## config.mk

```make
export PLATFORM = asap7
export DESIGN_NAME = uart_frame_rx_flat
export DESIGN_NICKNAME = d
export VERILOG_FILES = /design/src/rtl/uart_pkg.sv /design/src/rtl/uart_frame_rx_if.sv /design/src/rtl/uart_parity_acc.sv /design/src/rtl/uart_frame_rx.sv /design/src/flat_wrapper.sv
export SDC_FILE = /design/constraint.sdc
export NUM_CORES = 1
export LEC_CHECK = 0
export ABC_AREA = 1
export BUFFER_PORTS_ARGS = -buffer_cell BUFx2_ASAP7_75t_R
export CAP_MARGIN = 10
export CORE_MARGIN = 2.5
export CORE_UTILIZATION = 35
export CORNER = BC
export DETAILED_ROUTE_END_ITERATION = 8
export RECOVER_POWER = 50
export SYNTH_ARGS = -nofsm -noshare
export SYNTH_HDL_FRONTEND = slang
export SYNTH_SLANG_ARGS = --single-unit
```

## constraint.sdc

```tcl
# times in ps, capacitances in fF
create_clock -name clk -period 190 [get_ports clk]
set_input_delay 0 -clock clk [delete_from_list [all_inputs] [get_ports clk]]
set_output_delay 0 -clock clk [all_outputs]
set_load 3 [all_outputs]
```

## src/rtl/uart_pkg.sv

```systemverilog
// Shared types and constants for the serial frame receiver.
package uart_pkg;

  // Receiver FSM states.
  typedef enum logic [2:0] {
    BREAK  = 3'd0,
    IDLE   = 3'd1,
    DATA   = 3'd2,
    PARITY = 3'd3,
    STOP   = 3'd4,
    DONE   = 3'd5
  } state_t;

  // Parity scheme selectors.
  localparam int PAR_NONE = 0;
  localparam int PAR_EVEN = 1;
  localparam int PAR_ODD  = 2;

  // Width of the data-bit counter; enough for up to 16 data bits.
  localparam int BCW = 5;

endpackage

```

## src/rtl/uart_frame_rx_if.sv

```systemverilog
// Bundle of the serial line and the decoded-frame outputs.
//
// Strobe semantics: valid, parity_err and frame_err are single-cycle
// pulses with no back-pressure. A consumer must capture data and
// frame_count in the cycle a strobe is high; at most one strobe is high
// in any cycle. data holds its value between strobes.
interface uart_frame_rx_if #(
  parameter int DATA_BITS = 4,
  parameter int CNT_W     = 8
);
  import uart_pkg::*;

  logic                 signal;
  logic [DATA_BITS-1:0] data;
  logic                 valid;
  logic                 parity_err;
  logic                 frame_err;
  logic [CNT_W-1:0]     frame_count;
  state_t               state;       // debug view of the receiver FSM

  // Receiver side.
  modport master (
    input  signal,
    output data, valid, parity_err, frame_err, frame_count, state
  );

  // Line driver / register-block side.
  modport slave (
    output signal,
    input  data, valid, parity_err, frame_err, frame_count, state
  );
endinterface

```

## src/rtl/uart_parity_acc.sv

```systemverilog
// Running XOR over data and parity bits, with the pass flag for the
// configured parity scheme.
module uart_parity_acc
  import uart_pkg::*;
#(
  parameter int PARITY_MODE = PAR_EVEN
) (
  input  logic clk,
  input  logic reset,
  input  logic clr,
  input  logic en,
  input  logic bit_in,
  output logic ok
);

  logic acc;

  // Accumulate the XOR of every enabled bit; clear at each start bit.
  always_ff @(posedge clk or negedge reset) begin
    if (!reset) begin
      acc <= 1'b0;
    end else if (clr) begin
      acc <= 1'b0;
    end else if (en) begin
      acc <= acc ^ bit_in;
    end
  end

  // Even scheme passes on an even count of ones, odd on an odd count.
  always_comb begin
    ok = 1'b1;
    case (PARITY_MODE)
      PAR_EVEN: ok = ~acc;
      PAR_ODD:  ok = acc;
      default:  ok = 1'b1;
    endcase
  end

endmodule

```

## src/rtl/uart_frame_rx.sv

```systemverilog
// Serial frame receiver: one bit per clock, configurable data width,
// parity scheme and stop-bit count, with a good-frame counter.
module uart_frame_rx
  import uart_pkg::*;
#(
  parameter int DATA_BITS   = 4,
  parameter int PARITY_MODE = PAR_EVEN,
  parameter int STOP_BITS   = 1,
  parameter int CNT_W       = 8
) (
  input  logic           clk,
  input  logic           reset,
  uart_frame_rx_if.master bus
);

  if (DATA_BITS < 1 || DATA_BITS > 16 ||
      PARITY_MODE < PAR_NONE || PARITY_MODE > PAR_ODD ||
      STOP_BITS < 1 || STOP_BITS > 2) begin : g_param_check
    $error("uart_frame_rx: illegal DATA_BITS/PARITY_MODE/STOP_BITS");
  end

  state_t               state;
  logic [BCW-1:0]       bit_cnt;
  logic                 stop_cnt;
  logic [DATA_BITS-1:0] shreg;
  logic [DATA_BITS-1:0] data_q;
  logic                 valid_q;
  logic                 parity_err_q;
  logic                 frame_err_q;
  logic [CNT_W-1:0]     frame_count_q;

  logic acc_clr;
  logic acc_en;
  logic par_ok;

  // A start bit is accepted both from IDLE and directly from DONE.
  assign acc_clr = !bus.signal && (state == IDLE || state == DONE);
  assign acc_en  = (state == DATA) || (state == PARITY);

  uart_parity_acc #(
    .PARITY_MODE(PARITY_MODE)
  ) u_parity_acc (
    .clk   (clk),
    .reset (reset),
    .clr   (acc_clr),
    .en    (acc_en),
    .bit_in(bus.signal),
    .ok    (par_ok)
  );

  // Frame FSM with registered strobes, captured word and good-frame count.
  always_ff @(posedge clk or negedge reset) begin
    if (!reset) begin
      state         <= BREAK;
      bit_cnt       <= '0;
      stop_cnt      <= 1'b0;
      shreg         <= '0;
      data_q        <= '0;
      valid_q       <= 1'b0;
      parity_err_q  <= 1'b0;
      frame_err_q   <= 1'b0;
      frame_count_q <= '0;
    end else begin
      valid_q      <= 1'b0;
      parity_err_q <= 1'b0;
      frame_err_q  <= 1'b0;
      case (state)
        BREAK: begin
          if (bus.signal) state <= IDLE;
        end
        IDLE: begin
          if (!bus.signal) begin
            state   <= DATA;
            bit_cnt <= '0;
          end
        end
        DATA: begin
          for (int i = 0; i < DATA_BITS; i++) begin
            if (bit_cnt == BCW'(i)) shreg[i] <= bus.signal;
          end
          if (bit_cnt == BCW'(DATA_BITS - 1)) begin
            state    <= (PARITY_MODE != PAR_NONE) ? PARITY : STOP;
            stop_cnt <= 1'b0;
          end else begin
            bit_cnt <= bit_cnt + BCW'(1);
          end
        end
        PARITY: begin
          state    <= STOP;
          stop_cnt <= 1'b0;
        end
        STOP: begin
          if (!bus.signal) begin
            state       <= BREAK;
            frame_err_q <= 1'b1;
          end else if (stop_cnt == 1'(STOP_BITS - 1)) begin
            state  <= DONE;
            data_q <= shreg;
          end else begin
            stop_cnt <= 1'b1;
          end
        end
        DONE: begin
          valid_q      <= par_ok;
          parity_err_q <= !par_ok;
          if (par_ok) frame_count_q <= frame_count_q + CNT_W'(1);
          if (!bus.signal) begin
            state   <= DATA;
            bit_cnt <= '0;
          end else begin
            state <= IDLE;
          end
        end
        default: state <= BREAK;
      endcase
    end
  end

  assign bus.data        = data_q;
  assign bus.valid       = valid_q;
  assign bus.parity_err  = parity_err_q;
  assign bus.frame_err   = frame_err_q;
  assign bus.frame_count = frame_count_q;
  assign bus.state       = state;

endmodule

```

## src/flat_wrapper.sv

```systemverilog
// flat-port wrapper written by rule: the top's interface ports become plain ports
module uart_frame_rx_flat import uart_pkg::*;
#(
  parameter int DATA_BITS   = 4,
  parameter int PARITY_MODE = PAR_EVEN,
  parameter int STOP_BITS   = 1,
  parameter int CNT_W       = 8
)
  (clk, reset, bus_signal, bus_data, bus_valid, bus_parity_err, bus_frame_err, bus_frame_count, bus_state);
  uart_frame_rx_if #(.DATA_BITS(DATA_BITS), .CNT_W(CNT_W)) bus_i ();
  input  logic clk;
  input  logic reset;
  input wire logic [$bits(bus_i.signal)-1:0] bus_signal;
  output wire logic [$bits(bus_i.data)-1:0] bus_data;
  output wire logic [$bits(bus_i.valid)-1:0] bus_valid;
  output wire logic [$bits(bus_i.parity_err)-1:0] bus_parity_err;
  output wire logic [$bits(bus_i.frame_err)-1:0] bus_frame_err;
  output wire logic [$bits(bus_i.frame_count)-1:0] bus_frame_count;
  output wire logic [$bits(bus_i.state)-1:0] bus_state;
  assign bus_i.signal = bus_signal;
  assign bus_data = bus_i.data;
  assign bus_valid = bus_i.valid;
  assign bus_parity_err = bus_i.parity_err;
  assign bus_frame_err = bus_i.frame_err;
  assign bus_frame_count = bus_i.frame_count;
  assign bus_state = bus_i.state;
  uart_frame_rx #(.DATA_BITS(DATA_BITS), .PARITY_MODE(PARITY_MODE), .STOP_BITS(STOP_BITS), .CNT_W(CNT_W)) u_core (.clk(clk), .reset(reset), .bus(bus_i));
endmodule
```

Word level (Yosys, flattened, before mapping)
Cells that the tools add are included.
{ "word_totals": {"regBits": 29, "in_bits": 3, "wordCells": 72} }
{ "classes": {"add_sub_neg": 2, "eq_ne": 15, "muxes": 20, "n_bitwise": 3, "reduce_logical": 19} }
{ "ops": {"columns": ["op", "count"], "rows": [
  ["$pmux 3 s6", 1],
  ["$mux 3", 5],
  ["$ne 2x2->1 const B", 6],
  ["$eq 5x2->1 const B", 2],
  ["$mux 5", 2],
  ["$pmux 5 s2", 1],
  ["$reduce_and 2->1", 5],
  ["$mux 1", 9],
  ["$reduce_and 3->1", 3],
  ["$add 8x1->8 const B", 1],
  ["$eq 3x2->1 const B", 2],
  ["$eq 3x3->1 const B", 2],
  ["$add 5x1->5 const B", 1],
  ["$eq 5x1->1 const B", 1],
  ["$logic_not 5->1", 1],
  ["$reduce_and 4->1", 1],
  ["$reduce_bool 2->1", 2],
  ["$eq 3x1->1 const B", 1],
  ["$logic_not 3->1", 1],
  ["$ne 3x3->1 const B", 1],
  ["$pmux 1 s3", 1],
  ["$reduce_bool 3->1", 1],
  ["$logic_or 1x1->1", 2],
  ["$mux 2", 1],
  ["5 further kinds", 6]
]} }

Logic depth before layout (Yosys ltp)
{ "depth": {"depth_word": 4, "mapped_depth": 7, "ltp_nobuf": 7} }

Modules after synthesis
Synthesis repeated with hierarchy kept, for this count alone.
{ "hier_totals": {"hier_cells": 157, "area_unflattened_um2": 23.518} }
{ "by_module_without_submodules": {"columns": ["mod", "instances", "cells_per_inst", "area_per_inst_um2"], "rows": [
  ["uart_frame_rx", 1, 150, 22.497],
  ["uart_parity_acc", 1, 7, 1.021]
]} }

Worst setup path after synthesis
OpenSTA, ideal clock, no wires.
{ "synth_timing": {"kind": "reg2reg", "start": "register u_core.state[1] (netlist: u_core.bus.state[1])", "end": "register u_core.bit_cnt[0]", "setup_ps": 15.6, "t_arrival_ps": 153.9, "path_slack_ps": 20.6, "stages_incl_launch_ff": 8, "n_path_buf": 1, "synth_period_minus_slack_ps": 169.4, "cell_sequence": "DFFASRHQNx1 -> INVx6 -> AND3x1 -> BUFx6f -> NAND2x2 -> NOR2x2 -> NOR2x2 -> OAI21x1"} }
{ "synth_between": {"elab_chain_len": 4, "elab_cells_between_ends": 9, "cone_classes": "eq/ne (5); mux (1); reduce/logical (3)"} }
{ "synth_lines": {"columns": ["item", "line_no", "source"], "rows": [
  ["start: declaration", "uart_frame_rx.sv:22", "state_t state;"],
  ["start signal: assignment", "uart_frame_rx.sv:82", "state <= (PARITY_MODE != PAR_NONE) ? PARITY : STOP;"],
  ["$eq 3x3->1 / $eq 3x1->1 (equally long branches)", "uart_frame_rx.sv:67", "case (state)"],
  ["$reduce_or 2->1 (no source line)", null, null],
  ["$ne 2x2->1 (no source line) / $reduce_bool 2->1 (equally long branches)", null, null],
  ["$reduce_and 3->1 (no source line)", null, null],
  ["end signal: assignment", "uart_frame_rx.sv:85", "bit_cnt <= bit_cnt + BCW'(1);"],
  ["end: declaration", "uart_frame_rx.sv:23", "logic [BCW-1:0] bit_cnt;"]
]} }
Parallel ways exist; a longest one is shown, timed or not.
A chain may end at the register's enable or synchronous reset.

Worst setup path in the final report
{ "layout_timing": {"start": "register u_core.state[0] (netlist: u_core.bus.state[0])", "end": "register u_core.bit_cnt[1]"} }
The elaborated chain is that of the path after synthesis.

==> metrics.csv <==
metric,value,unit
r2r-start,u_core.bus.state[0]$_DFFE_PN0P_,
power,0.000895,W
critPathMaxStageDelay,69,ps
hold_violations,0,
cts.sinks,28,
cp_slowest_cell,DFFASRHQNx1,
synthArstFlopShare,1.00,
clkLatencyLatePin,38,ps
setup_tns,0,ps
finClkSkew,4.28,ps
max_clock_freq,5.59,GHz
cts_max_path_buffers,2,
synth_area_leaders,"DFFASRHQNx1, NAND2x1, OAI21x1",
syn_to_final_growth,20.8,%
syn_inst,163,
first_global_vias,1323,
gp_congestion,0.506,
drv_cap,0,
cp-end-kind,flop,
hold_end,u_core.bus.state[0]$_DFFE_PN0P_,
ff2ff_setup_slack,11,ps
arrival,203,ps
power_density,31800,mW/mm2
net-switching-power,0.000398,W
slew_headroom,0.715,
layout-drive-gt1-share,0.288,
wl_m2,168,um
combinationalPowerShare,0.518,
drt-vias-per-instance,5.13,
grt_pass1_wl,630,um
core-area,63.4,um2
cp_max_fo,8,
crit_chain,AND3x1 > NAND2x2 > NOR2x2 > NOR2x2 > OAI21x1,
postSynthAreaPerCell,0.143,um2
cts_root_buf,BUFx2,
io_pins,21,
track_usage,0.0270,
min_path_cells,5,
grt-ovfl-total,0,
setup_viol,0,
h-tree-depth,1,
cp_data_required_time,214,ps
r2r_cells,5,
worstSetupPathType,flop to flop,
die_area,173,um2
yosysTopAreaCell,DFFASRHQNx1,
cts_buffers,3,
drc,0,
drt-total-wl,365,um
nNetsFinal,224,
ys_warn_count,1,
nFillCells,353,
yosysSeqAreaShare,0.455,
start_kind,flop,
place_hpwl,298,um
period_minus_slack,179,ps
via_count,1422,
m3_length,170,um
initial_core_util,0.368,
synth_seq_cells,28,
wl_per_cell,1.32,um
yosysTopAreaCellShare,0.455,
status,"finished, final reports clean",
grt_start_max_net_pins,29,
holdCritStartpoint,bus_signal,
die_x,13.2,um
path_clk_slew,33,ps
hold_path_class,input port to flop,
postRouteAntennaNets,0,
die_y,13.2,um
irDropWorstVdd,5.53,mV
row_count,29,
rsz0062_at_grt,false,
synth-main-ff-cell,DFFASRHQNx1,
drv_slew,0,
n_antenna_cell,0,
cts_setup_buffers,0,
cts_tree,built,
portBuffers,20,
synth_cell_types,27,
path_common_cell,NOR2x2,
dr_wl_m4,20,um
tightestPinTransition,91.3,ps
finalCritPeriodShare,0.942,
internal_power,0.000498,W
rr_endpoint,u_core.bit_cnt[1]$_DFFE_PN0P_,
drt_pass1_iterations,3,
drt_iter0_drc,32,
leakagePower,13.3,nW
p_sw_frac,0.444,
syn-cell-area,23.3,um2
seqPwrFrac,0.388,
power_frac_clock,0.094,
## worst max-delay path: cells and delay by family, from the launching register on
kind / cells / cell delay [ps]
DFF: 1 / 69
and+or+nand+nor: 4 / 83
AOI/OAI and AO/OA: 1 / 11
## state kept, by name, indices dropped and copies added, names as in the netlist
signal                   count
u_core.bus.parity_err        1
u_core.u_parity_acc.acc      1
u_core.bus.frame_err         1
u_core.shreg                 4
u_core.bus.state             3
u_core.bus.data              4
u_core.bus.valid             1
u_core.bit_cnt               5
u_core.bus.frame_count       8
## metal layers
| metal | GRT usage | share of wire | vias up |
|---|---|---|---|
| M2 | 0.0662 | 0.46 | 785 |
| M7 | 0 | 0 | - |
| M4 | 0.00901 | 0.055 | 12 |
| M1 | - | - | 587 |
| M6 | 0 | 0 | 0 |
| M5 | 0.00596 | 0.016 | 0 |
| M3 | 0.0495 | 0.47 | 38 |
## synthesized netlist by cell type, types with 4 or more instances
| library cell | n |
|---|---|
| DFFASRHQNx1 | 28 |
| INVx1 | 26 |
| NAND2x1 | 18 |
| OAI21x1 | 13 |
| NOR2x1 | 12 |
| AND3x1 | 9 |
| AO21x1 | 8 |
| OA21x2 | 7 |
| NAND3x1 | 5 |
| XOR2x2 | 5 |
| INVx2 | 4 |
| NAND2x2 | 4 |
## area by class of cell
class	instances	area [um2]	share of cell area
sequential	28	10.6	0.377
multi-input combinational	98	10.6	0.375
timing repair buffer	30	2.26	0.0803
tap	58	1.69	0.0601
inverter	32	1.57	0.0559
tie	28	1.22	0.0435
clock buffer	3	0.219	0.00777
## power groups by stage
stage                Clock, W  Combinational (W)  Sequential, W
finish              0.0000841           0.000464       0.000347
global route        0.0000934           0.000492       0.000352
CTS                 0.0000867           0.000472       0.000348
detailed placement          0           0.000469       0.000355
global placement            0           0.000468       0.000354
floorplan                   0           0.000388       0.000351
## worst max path at each step
stage,endpoint,cells after the start,slack (ps),from
after floorplan,u_core.bit_cnt[0]$_DFFE_PN0P_,7,21,u_core.bus.state[1]$_DFFE_PN0P_
after global placement,u_core.bit_cnt[1]$_DFFE_PN0P_,5,19,u_core.bus.state[0]$_DFFE_PN0P_
after detailed placement,u_core.bit_cnt[4]$_DFFE_PN0P_,5,18,u_core.bus.state[0]$_DFFE_PN0P_
after global routing,u_core.bit_cnt[1]$_DFFE_PN0P_,6,7,u_core.bus.state[1]$_DFFE_PN0P_
final,u_core.bit_cnt[1]$_DFFE_PN0P_,5,11,u_core.bus.state[0]$_DFFE_PN0P_
after CTS,u_core.bit_cnt[1]$_DFFE_PN0P_,5,12,u_core.bus.state[0]$_DFFE_PN0P_
## cells in the final DEF, fill, tap and decap left out, types with 2 or more instances in the layout
cell	count
NAND3x1	5
NOR2x2	3
NAND2x2	4
AND2x2	3
BUFx3	5
INVx1	26
BUFx2	28
AND3x1	9
DFFASRHQNx1	28
NAND2x1	18
XOR2x2	5
INVx2	4
OR3x1	2
TIEHIx1	28
OA21x2	7
AO21x1	8
AOI21x1	3
NOR2x1	12
OAI21x1	13
## through the flow
stage,setup slack (ps),instance area [um2],hold WS [ps],instances,util
final,11.0,28.2,1.92,277,0.444
after global routing,7.25,28.2,2.07,277,0.444
after CTS,12.4,28.2,1.20,277,0.444
after detailed placement,18.0,27.6,18.0,269,0.435
after global placement,18.8,27.6,17.5,269,0.435
after floorplan,20.6,24.5,-16.9,190,-
## cell families (layout without fill, tap and decap cells)
family / after synthesis / count (layout) / synth area share
flip-flops: 28 / 28 / 0.455
AND/OR/NAND/NOR: 60 / 60 / 0.265
buffers and inverters: 36 / 65 / 0.0894
other: 1 / 28 / 0.00188
AO/OA/AOI/OAI: 32 / 32 / 0.147
XOR/XNOR: 6 / 6 / 0.0419
## repair_timing
action,in CTS,in global routing
hold endpoints to repair,32,0
gates resized for setup,0,0
hold buffers,5,0
endpoints found under the setup margin,0,0
Note: power is estimated with default switching activity, not from simulation.
